[src/rtl/input_matrix_loader.sv]
// Deserialises a LANES-wide element stream into one DIM_ROW x DIM_COL operand frame.
// Optional s_last framing check is compiled in with INPUT_MATRIX_LOADER_LAST_EN.
module input_matrix_loader #(
    parameter int DIM_ROW     = 2,
    parameter int DIM_COL     = 2,
    parameter int INPUT_WIDTH = 8,
    parameter int LANES       = 2,
    localparam int N          = DIM_ROW * DIM_COL,
    localparam int BEATS      = N / LANES,
    localparam int CW         = (BEATS > 1) ? $clog2(BEATS) : 1
) (
    input  logic                                 clk,
    input  logic                                 rst_n,
    input  logic                                 clear,
    input  logic                                 s_valid,
    output logic                                 s_ready,
    input  logic [LANES-1:0][INPUT_WIDTH-1:0]    s_data,
`ifdef INPUT_MATRIX_LOADER_LAST_EN
    input  logic                                 s_last,
    output logic                                 frame_err,
`endif
    output logic                                 m_valid,
    input  logic                                 m_ready,
    output logic [N-1:0][INPUT_WIDTH-1:0]        m_data,
    output logic [CW-1:0]                        beat_idx
);

    localparam int EW = (N > 1) ? $clog2(N) : 1;

    generate
        if ((N % LANES) != 0) begin : g_bad_lanes
            $error("input_matrix_loader: DIM_ROW*DIM_COL must be a multiple of LANES");
        end
    endgenerate

    typedef enum logic {
        FILL = 1'b0,
        FULL = 1'b1
    } state_t;

    state_t                          state;
    logic [N-1:0][INPUT_WIDTH-1:0]   frame_q;
    logic                            accept;
    logic [CW-1:0]                   wr_idx;
    logic                            wr_last;
    logic                            close_frame;

    // Valid/ready: a beat transfers on any edge where s_valid & s_ready; a frame
    // transfers on any edge where m_valid & m_ready. In FULL the loader accepts
    // a new beat only on the edge that hands the held frame downstream.
    assign s_ready = !clear && ((state == FILL) || m_ready);
    assign accept  = s_valid && s_ready;

    // A beat accepted during handoff always starts the next frame at beat 0.
    assign wr_idx  = (state == FULL) ? '0 : beat_idx;
    assign wr_last = (wr_idx == CW'(BEATS - 1));

`ifdef INPUT_MATRIX_LOADER_LAST_EN
    assign close_frame = wr_last || s_last;
`else
    assign close_frame = wr_last;
`endif

    assign m_data = frame_q;

    always_ff @(posedge clk or negedge rst_n) begin
        if (!rst_n) begin
            state    <= FILL;
            beat_idx <= '0;
            m_valid  <= 1'b0;
            frame_q  <= '0;
`ifdef INPUT_MATRIX_LOADER_LAST_EN
            frame_err <= 1'b0;
`endif
        end else if (clear) begin
            // Buffer contents intentionally survive a flush.
            state    <= FILL;
            beat_idx <= '0;
            m_valid  <= 1'b0;
`ifdef INPUT_MATRIX_LOADER_LAST_EN
            frame_err <= 1'b0;
`endif
        end else if (accept) begin
            for (int k = 0; k < LANES; k++) begin
                frame_q[EW'(int'(wr_idx) * LANES + k)] <= s_data[k];
            end
            if (close_frame) begin
                state    <= FULL;
                m_valid  <= 1'b1;
                beat_idx <= '0;
            end else begin
                state    <= FILL;
                m_valid  <= 1'b0;
                beat_idx <= wr_idx + CW'(1);
            end
`ifdef INPUT_MATRIX_LOADER_LAST_EN
            if (s_last != wr_last) begin
                frame_err <= 1'b1;
            end
`endif
        end else if ((state == FULL) && m_ready) begin
            state   <= FILL;
            m_valid <= 1'b0;
        end
    end

`ifndef SYNTHESIS
    a_valid_hold : assert property (@(posedge clk) disable iff (!rst_n)
        (m_valid && !m_ready && !clear) |=> m_valid);
    a_data_hold : assert property (@(posedge clk) disable iff (!rst_n)
        (m_valid && !m_ready && !clear) |=> $stable(m_data));
    a_no_ready_on_clear : assert property (@(posedge clk) disable iff (!rst_n)
        clear |-> !s_ready);
`endif

endmodule

[config.mk]
export PLATFORM = ihp-sg13g2
export DESIGN_NAME = input_matrix_loader
export DESIGN_NICKNAME = d
export VERILOG_FILES = /design/src/rtl/input_matrix_loader.sv
export SDC_FILE = /design/constraint.sdc
export NUM_CORES = 1
export LEC_CHECK = 0
export ABC_AREA = 1
export BUFFER_PORTS_ARGS = -buffer_cell sg13g2_buf_1
export CAP_MARGIN = 20
export CORE_AREA = 18 18 81 84
export DETAILED_ROUTE_END_ITERATION = 10
export DIE_AREA = 0 0 99 102
export GPL_TIMING_DRIVEN = 1
export PLACE_DENSITY = 0.87
export SLEW_MARGIN = 15
export SYNTH_ARGS = -nofsm -noshare
export SYNTH_HDL_FRONTEND = slang
export SYNTH_SLANG_ARGS = --single-unit
[constraint.sdc]
create_clock -name clk -period 1.9 [get_ports clk]
set_input_delay 0.095 -clock clk [delete_from_list [all_inputs] [get_ports clk]]
set_output_delay 0.095 -clock clk [all_outputs]
set_load 0.005 [all_outputs]
### Word level (Yosys, flattened, before mapping)

Cells that the tools add are included.

| word-level totals | value |
|---|---|
| flip-flop bits (word level) | 34 |
| bits in latches | 0 |
| bits in writable memories | 0 |
| memory bits (read-only) | 0 |
| bits of input ports | 21 |
| output and inout port bits | 35 |
| word-level logic and storage cells | 38 |
| memories | 0 |

| operators by class | value |
|---|---|
| add/sub/neg operators | 2 |
| multipliers | 0 |
| divide/modulo/power cells | 0 |
| $lt $le $gt $ge | 4 |
| equality and inequality tests | 0 |
| shift operators | 0 |
| multiplexer cells | 14 |
| bitwise gates (word level) | 2 |
| reductions and logical operators | 10 |

Operators by type and width:

| operator | number |
|---|---|
| bitwise mux 32 bit | 2 |
| demux 8 bit (select 2 bit) | 1 |
| 2-to-1 mux 8 bit | 2 |
| demux 8 bit (select 1 bit) | 1 |
| less-than comparator 2 x 4 -> 1 bit (second input constant) | 2 |
| 2-to-1 mux 1 bit | 8 |
| logical AND 1 bit | 5 |
| greater-or-equal comparator 2 x 1 -> 1 bit (second input constant) | 2 |
| nonzero test 3 bit | 1 |
| adder 2 x 1 -> 2 bit (second input constant) | 1 |
| NOT 1 bit | 2 |
| AND reduction 2 bit | 1 |
| nonzero test 2 bit | 1 |
| adder 1 bit (second input constant) | 1 |
| logical NOT 1 bit | 1 |
| logical OR 1 bit | 1 |

### Logic depth before layout (Yosys ltp)

Gate-level depths: netlist of the first run.

| logic depth | value |
|---|---|
| depth after elaboration | 7 |
| depth in mapped cells | 7 |
| depth with buffers taken out | 5 |

### Worst setup path after synthesis of the first run

Ideal clock, no wire load.

| timing path | value |
|---|---|
| path kind | register -> register |
| start point | register state |
| end point | register frame_q (netlist bit m_data[14]) |
| setup time | 0.119 ns |
| arrival | 0.723 ns |
| data required time | 1.781 ns |
| path slack | 1.058 ns |
| stages on the path, launching flop included | 8 |
| path buffers | 3 |
| clock period less this slack | 0.842 ns |
| cell sequence | dfrbpq_1 -> nand2b_1 -> buf_2 -> nand3_1 -> buf_4 -> buf_8 -> nand2_2 -> nand2_1 |

| between the ends | value |
|---|---|
| word-level cells in the longest chain between the ends | 7 |
| elaborated cells between the ends (all ways) | 13 |
| those cells by class | 1 x add/sub; 2 x order compare; 4 x mux; 1 x bitwise; 5 x reduce/logical |

RTL lines:

| what | line | source |
|---|---|---|
| start: declaration | 41 | `state_t state;` |
| start signal: assignment | 68 | `state <= FILL;` |
| start signal: assignment | 77 | `state <= FILL;` |
| start signal: assignment | 88 | `state <= FULL;` |
| 2-to-1 mux 1 bit | 55 | `assign wr_idx = (state == FULL) ? '0 : beat_idx;` |
| adder 2 x 1 -> 2 bit | 85 | `frame_q[EW'(int'(wr_idx) * LANES + k)] <= s_data[k];` |
| less-than comparator 2 x 4 -> 1 bit (implied by the code) / greater-or-equal comparator 2 x 1 -> 1 bit (equally long branches) | 85 |  |
| logical AND 1 bit (implied by the code) | 85 |  |
| 2-to-1 mux 8 bit (implied by the code) | 85 |  |
| demux 8 bit (select 2 bit) | 85 |  |
| bitwise mux 32 bit | 85 |  |
| end signal: indexed assignment | 85 |  |
| end: declaration | 42 | `logic [N-1:0][INPUT_WIDTH-1:0] frame_q;` |

Several ways; a longest one is shown, not always the timed one.
A chain may end at the register's enable or synchronous reset.

### Final worst setup path of the first run

| timing path | value |
|---|---|
| start point | register state |
| end point | register frame_q (netlist bit m_data[12]) |

The elaborated chain is that of the path after synthesis.

==> results.md, run 1 <==
- Antenna cells: 0
- CTS tree: built
- FMAX: 988.3 MHz
- Clock skew: 0.002413 ns
- Grt total ovfl: 0
- Nets: 169
- Pin count of the biggest net entering global routing: 9
- Remaining DRCs: 0
- Core box area: 4010 um^2
- Post-synth cell types: 14
- Bufs on Longest Clock Path: 2
- Fraction of layout cells with a size suffix above 1: 10.81%
- Leak pwr: 133.7 nW
- Slew @ Worst Pin: 0.2367 ns
- Final hold vios: 0
- Slowest cell on the critical path: buf_1
- Peak supply drop: 0.004024 V
- Synth Register Bits: 18
- Max-fanout violation count: 0
- Gp weighted congestion: 0.5795
- Clock root buffer: buf_2
- Post-CTS Resized: 0
- Worst-path cell chain: nand2b_1 -> nand3_1 -> buf_1 -> nand2_2 -> nand2_1
- Number of global-route vias before repair: 806
- Initial antenna violation count: 0
- Row count: 17
- Syn. warnings: 1
- Routed vias/inst: 5.047
- Crit-path leading delay family: simple AND/OR/NAND/NOR gates
- I/O pins: 56
- Die area: 10,100 um^2
- Worst Setup End Kind: register
- Cts bufs inserted: 5
- Final setup violation count: 0
- RSZ-0062 raised after global routing: no
- Port Buf Inserts: 39
- Chip width: 99 um
- Filler cell count: 256
- Startpoint types: register
- Total routed wirelength: 3523 um
- CTS HTree Levels: 2
- Worst setup path category: reg2reg
- Clk sinks: 18
- Setup TNS: 0 ns
- Worst min path class: in2reg
- Clock-pin slew on the worst setup and hold paths: 0.05 ns
- All-Layer GR Usage: 5.173%
- Hpwl dp: 2967 um
- Max-slew violations: 0
- Clock Latency Late Sink: 0.19 ns
- Fin Hold WS: 0.06204 ns
- Mapped Cells: 100
- Global-route wire length before repair: 5450 um
- Buf/Inv on CP: 1
- CP required: 1.97 ns
- Register area share after synthesis: 54.61%
- Critical Path AT: 1.09 ns
- Power Density: 452.1 nW/um^2
- Avg WL per Cell: 23.80 um
- Critical path fanouts, max: 8
- Fin crit share: 53.25%
- CP max stage delay: 0.23 ns
- Status: complete, no violations
- Synthesized area: 1615 um^2
- Initial DRC Count: 63
- Starting Density: 40.27%
- Slew HR: 90.56%
- Antenna-violating nets left: 0
- Drt pass-1 iters: 4
- Min cycle time layout: 1.012 ns
- Via count: 747
- # hold bufs at CTS: 0
- Syn_area_per_cell: 16.15 um^2
- Tapcells: 0
- Area delta synth->final: 20.00%
- Die Height: 102 um
- Max-cap violations: 0
- Post CTS Setup Buffer Count: 0
==> state kept, by name, summed over array words and instances (netlist names) <==
register  flops
m_data       16
beat_idx      1
state         1
==> cell usage after synthesis <==
| master | count | area share, % |
|---|---|---|
| nand2_1 | 26 | 12 |
| dfrbpq_1 | 18 | 55 |
| buf_1 | 17 | 7.6 |
| nand4_1 | 16 | 11 |
| nand2_2 | 9 | 6.1 |
| buf_2 | 4 | 2.2 |
| a21oi_1 | 2 | 1.1 |
| nand2b_1 | 2 | 1.1 |
| a21oi_2 | 1 | 0.90 |
| buf_4 | 1 | 0.90 |
| buf_8 | 1 | 1.5 |
| inv_2 | 1 | 0.45 |
| nand3_1 | 1 | 0.56 |
| tielo | 1 | 0.45 |
==> path summary, 6_finish.rpt <==
| path | slack (ns) | depth (start not counted) | endpoint | start |
|---|---|---|---|---|
| setup / recovery | 0.89 | 5 | m_data[12] | state |
| min in group asynchronous | 0.18 | 1 | m_data[5] | rst_n |
| hold / removal | 0.06 | 2 | state | clear |
| hold reg to reg | 0.29 | 2 | m_data[3] | m_data[3] |
| max in group asynchronous | 1.43 | 2 | m_data[7] | rst_n |
| setup reg to reg | 0.89 | 5 | m_data[12] | state |
==> power by group <==
part	internal [mW]	switching, mW
Sequential	0.592	0.0245
Clock	0.0553	0.0800
Combinational	0.0540	0.0705
==> worst reg2reg max path, delay by kind of cell (launching register included) <==
| family | cells | stage delay [ns] |
|---|---|---|
| buffers and inverters | 1 | 0.23 |
| flip-flops | 1 | 0.22 |
| AND/OR/NAND/NOR | 4 | 0.45 |
==> placed cells by master, fill, tap and decap left out, drive strengths merged <==
master | netlist | routed
dfrbpq | 18 | 18
buf | 23 | 54
nand2 | 35 | 35
tielo | 1 | 16
nand2b | 2 | 2
a21oi | 3 | 3
inv | 1 | 3
nand3 | 1 | 1
nand4 | 16 | 16
==> cells by family after synthesis <==
logic type | Yosys count | share of synthesized area (%)
AND/OR/NAND/NOR | 54 | 30.22
buffers and inverters | 24 | 12.70
flip-flops | 18 | 54.61
AO/OA/AOI/OAI | 3 | 2.022
other | 1 | 0.4494
==> per-stage QoR <==
| stage | cells | instance area [um^2] | setup WS (ns) | total power [mW] | utilization, % |
|---|---|---|---|---|---|
| floorplan | 115 | 1724 | 1.058 | 0.6898 | - |
| global placement | 141 | 1882 | 0.9817 | 0.7437 | 46.92 |
| detailed placement | 141 | 1882 | 0.8998 | 0.7493 | 46.92 |
| CTS | 148 | 1938 | 0.8779 | 0.8830 | 48.33 |
| global route | 148 | 1938 | 0.7648 | 0.9224 | 48.33 |
| finish | 148 | 1938 | 0.8882 | 0.8761 | 48.33 |
==> layer usage <==
metal | wire length, um | GRT usage, % | up-vias
Metal5 | 0 | 0 | -
Metal4 | 52 | 0 | 0
Metal3 | 1728 | 8.658 | 14
Metal2 | 1742 | 12.36 | 324
Metal1 | - | - | 409
==> final cells by class <==
cell class	count	area [um^2]	area share [%]
tie cells	16	116.1	5.993
clock inverters	2	10.89	0.5618
inverters	1	7.258	0.3745
multi-input cells	57	520.7	26.87
flip-flops and latches	18	881.8	45.51
repair buffers	49	355.6	18.35
clock buffers	5	45.36	2.341
Power figures use the tool's default switching activity.
==> run 2: changes to the inputs <==
--- a/config.mk
+++ b/config.mk
@@ -5,14 +5,14 @@
 export SDC_FILE = /design/constraint.sdc
 export NUM_CORES = 1
 export LEC_CHECK = 0
-export ABC_AREA = 1
+export ABC_AREA = 0
 export BUFFER_PORTS_ARGS = -buffer_cell sg13g2_buf_1
 export CAP_MARGIN = 20
 export CORE_AREA = 18 18 81 84
 export DETAILED_ROUTE_END_ITERATION = 10
 export DIE_AREA = 0 0 99 102
 export GPL_TIMING_DRIVEN = 1
-export PLACE_DENSITY = 0.87
+export PLACE_DENSITY = 0.85
 export SLEW_MARGIN = 15
 export SYNTH_ARGS = -nofsm -noshare
 export SYNTH_HDL_FRONTEND = slang
==> constraint.sdc (replaced) <==
create_clock -name clk -period 0.9 [get_ports clk]
set_input_delay 0.045 -clock clk [delete_from_list [all_inputs] [get_ports clk]]
set_output_delay 0.045 -clock clk [all_outputs]
set_load 0.005 [all_outputs]
==> run 2 against run 1 <==
Wire length down 16%. Largest cell class unchanged. Synthesized cell count down 37%. Global-route usage down 0.80 points. Critical path type unchanged. Sequential power increased by 110%.
==> results.md, run 2 <==
- Finished layout cell area: 1847 um^2
- Number of global-route vias before repair: 602
- Slowest cell on the critical path: dfrbpq_2
- Top cells by area, synth: dfrbpq_1, mux2_1, buf_1
- Final setup violation count: 0
- Worst setup path category: reg2reg
- Peak supply drop: 0.005313 V
- Slew @ Worst Pin: 0.2244 ns
- Initial DRC Count: 18
- Tapcells: 0
- Drt pass-1 iters: 6
- Most common cell after layout, fill and taps aside: buf_1
- Worst-path cell chain: nand2b_1 -> nand4_1 -> buf_1 -> mux2_1
- Xor/xnor share of the synthesized area: 0%
- Startpoint types: register
- Dpl cell area: 1718 um^2
- Pin count of the biggest net entering global routing: 9
- CTS HTree Levels: 2
- Initial antenna violation count: 0
- Mapped Cells: 63
- Max Used Layer: Metal4
- Overall Power: 1.886 mW
- Gp weighted congestion: 0.5261
- Die Height: 102 um
- Final hold vios: 0
- Syn. warnings: 1
- Storage cell area: 883.6 um^2
- Most frequent cells after synthesis: dfrbpq_1, buf_1, mux2_1, a21oi_1
- Cts bufs inserted: 5
- Register area share after synthesis: 60.75%
- Max-slew violations: 0
- Min cycle time layout: 0.8820 ns
- Commonest register cell after synthesis: dfrbpq_1
- Worst Setup End Kind: register
- Hpwl dp: 2480 um
- Max FFs per register: 16
- Worst slack, placed: -0.04379 ns
- Critical path fanouts, max: 5
- Synthesized area: 1452 um^2
- Row count: 17
- Clock-pin slew on the worst setup and hold paths: 0.06 ns
- Cell with the most instances after synthesis: dfrbpq_1
- Remaining DRCs: 0
- Chip width: 99 um
- Max-cap violations: 0
- Clock Latency Late Sink: 0.19 ns
- Starting Density: 36.20%
- Fraction of layout cells with a size suffix above 1: 9.735%
- Critical Path AT: 0.95 ns
- Clock skew: 0.006194 ns
- Wire length on Metal2: 1671 um
- Nets: 134
- Most frequent cells in the layout: buf_1, dfrbpq_1, mux2_1, tielo, buf_2
- Syn_area_per_cell: 23.04 um^2
- Metal4 Wirelength: 44 um
- Leak pwr: 144.7 nW
- Via count: 545
- Fin crit share: 98.00%
- Power Density: 1021 nW/um^2
- Max-fanout violation count: 0
- Antenna-violating nets left: 0
- Leading area contributor after synthesis: dfrbpq_1
- Top cell type's share of synthesized area: 60.75%
- Status: complete, no violations
- Avg WL per Cell: 26.06 um
- Area delta synth->final: 27.25%
- Total routed wirelength: 2945 um
- Area of the multi-input gates: 379.2 um^2
- Clk sinks: 18
- FMAX: 1134 MHz
- Bufs on Longest Clock Path: 2
- Metal3 Wirelength: 1228 um
- Worst min path class: in2reg
- Clock root buffer: buf_2
- Routed vias/inst: 4.823
- Filler cell count: 235
- Combinational family with the most area after synthesis: multiplexers
- Core box area: 4010 um^2
- Post-route setup slack: 0.01800 ns
- Port Buf Inserts: 39
- Global-route wire length before repair: 4464 um
- All-Layer GR Usage: 4.370%
- Die area: 10,100 um^2
- Post-synth cell types: 15
- Post-synthesis mux area share: 20.00%
- CTS tree: built
- CP max stage delay: 0.21 ns
- Synth Register Bits: 18
- RSZ-0062 raised after global routing: yes
- Placed insts: 104
- Slew HR: 91.05%
- Final cell count without fillers: 113
- Grt total ovfl: 0
- Post-synthesis simple-gate area fraction: 4.875%
- Compound-Gate Fraction of Synth Area: 1.250%
- Antenna cells: 0
- CP required: 0.97 ns
- I/O pins: 56
==> run 2: cell count changes after synthesis, sizes merged <==
cell,change
and2,+1
nand4,-15
nand3,-1
nand3b,+1
nor2,+1
buf,-5
mux2,+16
a21oi,-1
nand2,-34
==> run 2: logic make-up (layout without fill, tap and decap cells) <==
kind of cell | after synthesis | after routing
mux | 16 | 16
compound gates | 2 | 2
flops | 18 | 18
other cells | 1 | 16
buf+inv | 19 | 54
simple gates | 7 | 7
==> run 2: repair_timing <==
item	CTS	global route
pin swaps	1	0
hold endpoints to repair	1	0
gates resized for setup	1	3
setup endpoints to repair	13	16
hold buffers	1	0
setup buffers	1	0
==> run 2: worst paths after layout <==
path                            start          to  slack, ns  depth (start not counted)
max                             state   m_data[1]       0.02                          4
min                        s_data[12]  m_data[12]       0.04                          2
max reg2reg                     state   m_data[1]       0.02                          4
min reg2reg                 m_data[8]   m_data[8]       0.32                          1
max in group asynchronous       rst_n   m_data[6]       0.52                          2
min in group asynchronous       rst_n   m_data[7]       0.08                          1
==> run 2: area by class of cell <==
class | instances | area share [%]
inverters | 1 | 0.3929
clock buffers | 5 | 2.456
multi-input cells | 25 | 20.53
tie cells | 16 | 6.287
repair buffers | 46 | 21.91
flip-flops and latches | 18 | 47.84
clock inverters | 2 | 0.5894
==> run 2: power by group <==
| group | total [mW] | switching (mW) | internal (mW) |
|---|---|---|---|
| clock | 0.294 | 0.177 | 0.117 |
| sequential | 1.31 | 0.0469 | 1.26 |
| combinational | 0.280 | 0.112 | 0.168 |
| total | 1.89 | 0.336 | 1.55 |
==> run 2: metal layers <==
layer	global-route usage, %	vias up
Metal3	6.280	13
Metal4	0	0
Metal1	-	291
Metal2	11.75	241
Metal5	0	-
==> run 2: per-stage QoR <==
stage          TNS [ns]  hold slack [ns]  util (%)
2_1_floorplan         0          0.09772         -
3_3_place_gp          0           0.1864     42.85
3_5_place_dp    -0.2826           0.1917     42.85
4_1_cts               0          0.02983     44.93
5_1_grt         -0.3413         0.007776     46.06
6_report              0          0.03787     46.06
==> run 2: worst max-delay path: cells and delay by family (launching register included) <==
family	cells	cell delay [ns]
muxes	1	0.17
DFF	1	0.21
and+or+nand+nor	2	0.20
buffers and inverters	1	0.18
==> run 3: changes to the inputs <==
--- a/config.mk
+++ b/config.mk
@@ -5,14 +5,13 @@
 export SDC_FILE = /design/constraint.sdc
 export NUM_CORES = 1
 export LEC_CHECK = 0
-export ABC_AREA = 0
+export ABC_AREA = 1
 export BUFFER_PORTS_ARGS = -buffer_cell sg13g2_buf_1
 export CAP_MARGIN = 20
-export CORE_AREA = 18 18 81 84
+export CORE_UTILIZATION = 40
 export DETAILED_ROUTE_END_ITERATION = 10
-export DIE_AREA = 0 0 99 102
 export GPL_TIMING_DRIVEN = 1
-export PLACE_DENSITY = 0.85
+export PLACE_DENSITY = 0.88
 export SLEW_MARGIN = 15
 export SYNTH_ARGS = -nofsm -noshare
 export SYNTH_HDL_FRONTEND = slang
==> run 3 against run 2 <==
Flip-flop and latch count did not move. Global-route usage up 1.1 points. Design area up 8.9%. Core utilization up 6.8 points. Critical path type is now reg2out. Fmax is 4.9% higher. Worst hold slack worse by 0.019 ns. Combinational power up 2%. Non-clock buffer count grew 6. Power is 0.12% lower. Die area is 3.9% lower. Critical path depth stayed put. Highest routed layer unchanged. Sequential share of layout area down 3.9 points.
==> results.md, run 3 (synthesized netlist as in run 1, its figures left out) <==
- Status: complete, no violations
- Storage cell area: 883.6 um^2
- Cts bufs inserted: 5
- Worst Setup End Kind: output port
- Avg WL per Cell: 24.65 um
- Routed vias/inst: 5.245
- Peak supply drop: 0.004538 V
- Max-cap violations: 0
- All-Layer GR Usage: 5.494%
- Grt total ovfl: 0
- Grt Metal3 use: 8.818%
- Drt pass-1 iters: 4
- Most common cell after layout, fill and taps aside: buf_1
- Final cell count without fillers: 151
- Max-fanout violation count: 0
- Crit path depth: 4
- Worst-path cell chain: a21oi_2 -> buf_2 -> buf_4 -> buf_1
- Number of global-route vias before repair: 840
- Hold path cells: 3
- Gp weighted congestion: 0.5736
- Core box area: 3803 um^2
- Final setup violation count: 0
- GR peak layer: Metal2
- Sw frac: 20.49%
- Net Switching: 0.3859 mW
- Clock share of power: 15.9%
- Startpoint types: register
- FMAX: 1189 MHz
- Row count: 16
- Worst min path class: in2reg
- CTS HTree Levels: 2
- Fraction of layout cells with a size suffix above 1: 15.23%
- Min cycle time layout: 0.8411 ns
- Placed insts: 143
- Nets: 172
- Post CTS Setup Buffer Count: 0
- Metal2 Use GR: 13.76%
- Pin count of the biggest net entering global routing: 9
- Most frequent cells in the layout: buf_1, nand2_1, dfrbpq_1
- Crit-path leading delay family: buffers and inverters
- Final hold vios: 0
- Die Height: 98.54 um
- Starting Density: 42.46%
- Power Density: 935.9 nW/um^2
- Remaining DRCs: 0
- Buf/Inv on CP: 3
- Reg power frac: 69.0%
- Bufs on Longest Clock Path: 2
- Max-slew violations: 0
- Clock-pin slew on the worst setup and hold paths: 0.06 ns
- Initial DRC Count: 97
- Filler cell count: 225
- Leak pwr: 119.5 nW
- Global-route wire length before repair: 5558 um
- Chip width: 98.54 um
- Critical path fanouts, max: 8
- Tapcells: 0
- Antenna cells: 0
- I/O pins: 56
- Area of the multi-input gates: 520.7 um^2
- Overall Power: 1.883 mW
- Initial antenna violation count: 0
- Clock root buffer: buf_2
- Combinational Power Share: 15.1%
- Slew @ Worst Pin: 0.2033 ns
- Clock skew: 0.007715 ns
- Area delta synth->final: 24.61%
- Hpwl dp: 3075 um
- Port Buf Inserts: 39
- Antenna-violating nets left: 0
- Max FFs per register: 16
- Reg2Reg Depth: 5
- Pint: 1.497 mW
- Fin Hold WS: 0.01921 ns
- Slew HR: 91.89%
- Die area: 9709 um^2
- CP required: 0.85 ns
- Critical Path AT: 0.80 ns
- Clock Latency Late Sink: 0.19 ns
- Slowest cell on the critical path: dfrbpq_2
- Fin crit share: 93.45%
- Total routed wirelength: 3722 um
- Clk sinks: 18
- CTS tree: built
- Metal4 usage: 0%
- CP max stage delay: 0.21 ns
- Worst setup path category: reg2out
- Via count: 792
run 3: layout make-up:
type | instances | share of cell area (%)
clock buffers | 5 | 2.254
clock inverters | 2 | 0.5410
inverters | 1 | 0.3607
multi-input cells | 57 | 25.88
flip-flops and latches | 18 | 43.91
tie cells | 16 | 5.771
repair buffers | 52 | 21.28
run 3: path summary, 6_finish.rpt:
kind | from | end | slack, ns
worst max-delay path | state | s_ready | 0.06
worst min-delay path | s_data[6] | m_data[6] | 0.02
worst max register to register | state | m_data[12] | 0.08
worst min register to register | m_data[7] | m_data[7] | 0.29
max in group asynchronous | rst_n | m_data[3] | 0.52
min in group asynchronous | rst_n | m_data[11] | 0.11
run 3: what timing repair did:
item / in CTS / in global routing
hold buffers: 0 / 1
gates resized for setup: 0 / 3
setup endpoints to repair: 0 / 9
endpoints found under the hold margin: 0 / 1
run 3: power by group through the flow:
stage                     logic (mW)  registers (mW)  clock network [mW]
after floorplan                0.142            1.31                   0
after global placement         0.275            1.31                   0
after detailed placement       0.281            1.32                   0
after CTS                      0.283            1.30               0.304
after global routing           0.322            1.31               0.332
final                          0.285            1.30               0.299
run 3: per-stage QoR:
step | instance area (um^2) | worst slack, ns | TNS, ns | utilization (%)
after global routing | 2012 | -0.01759 | -0.03333 | 52.91
final | 2012 | 0.05893 | 0 | 52.91
after detailed placement | 1931 | 0.06311 | 0 | 50.76
after global placement | 1931 | 0.1195 | 0 | 50.76
after CTS | 1987 | 0.03554 | 0 | 52.24
after floorplan | 1724 | 0.05756 | 0 | -
run 3: worst reg2reg max path, stage delays in order, from the launching register on:
cell	delay (ns)
dfrbpq_2	0.22
nand2b_1	0.10
buf_1	0.11
buf_8	0.09
nand4_1	0.13
nand2_1	0.06
run 3: routing by layer:
metal | wire length, um | vias up
Metal2 | 1866 | 357
Metal4 | 74 | 0
Metal3 | 1781 | 20
Metal1 | - | 415
Metal5 | 0 | -
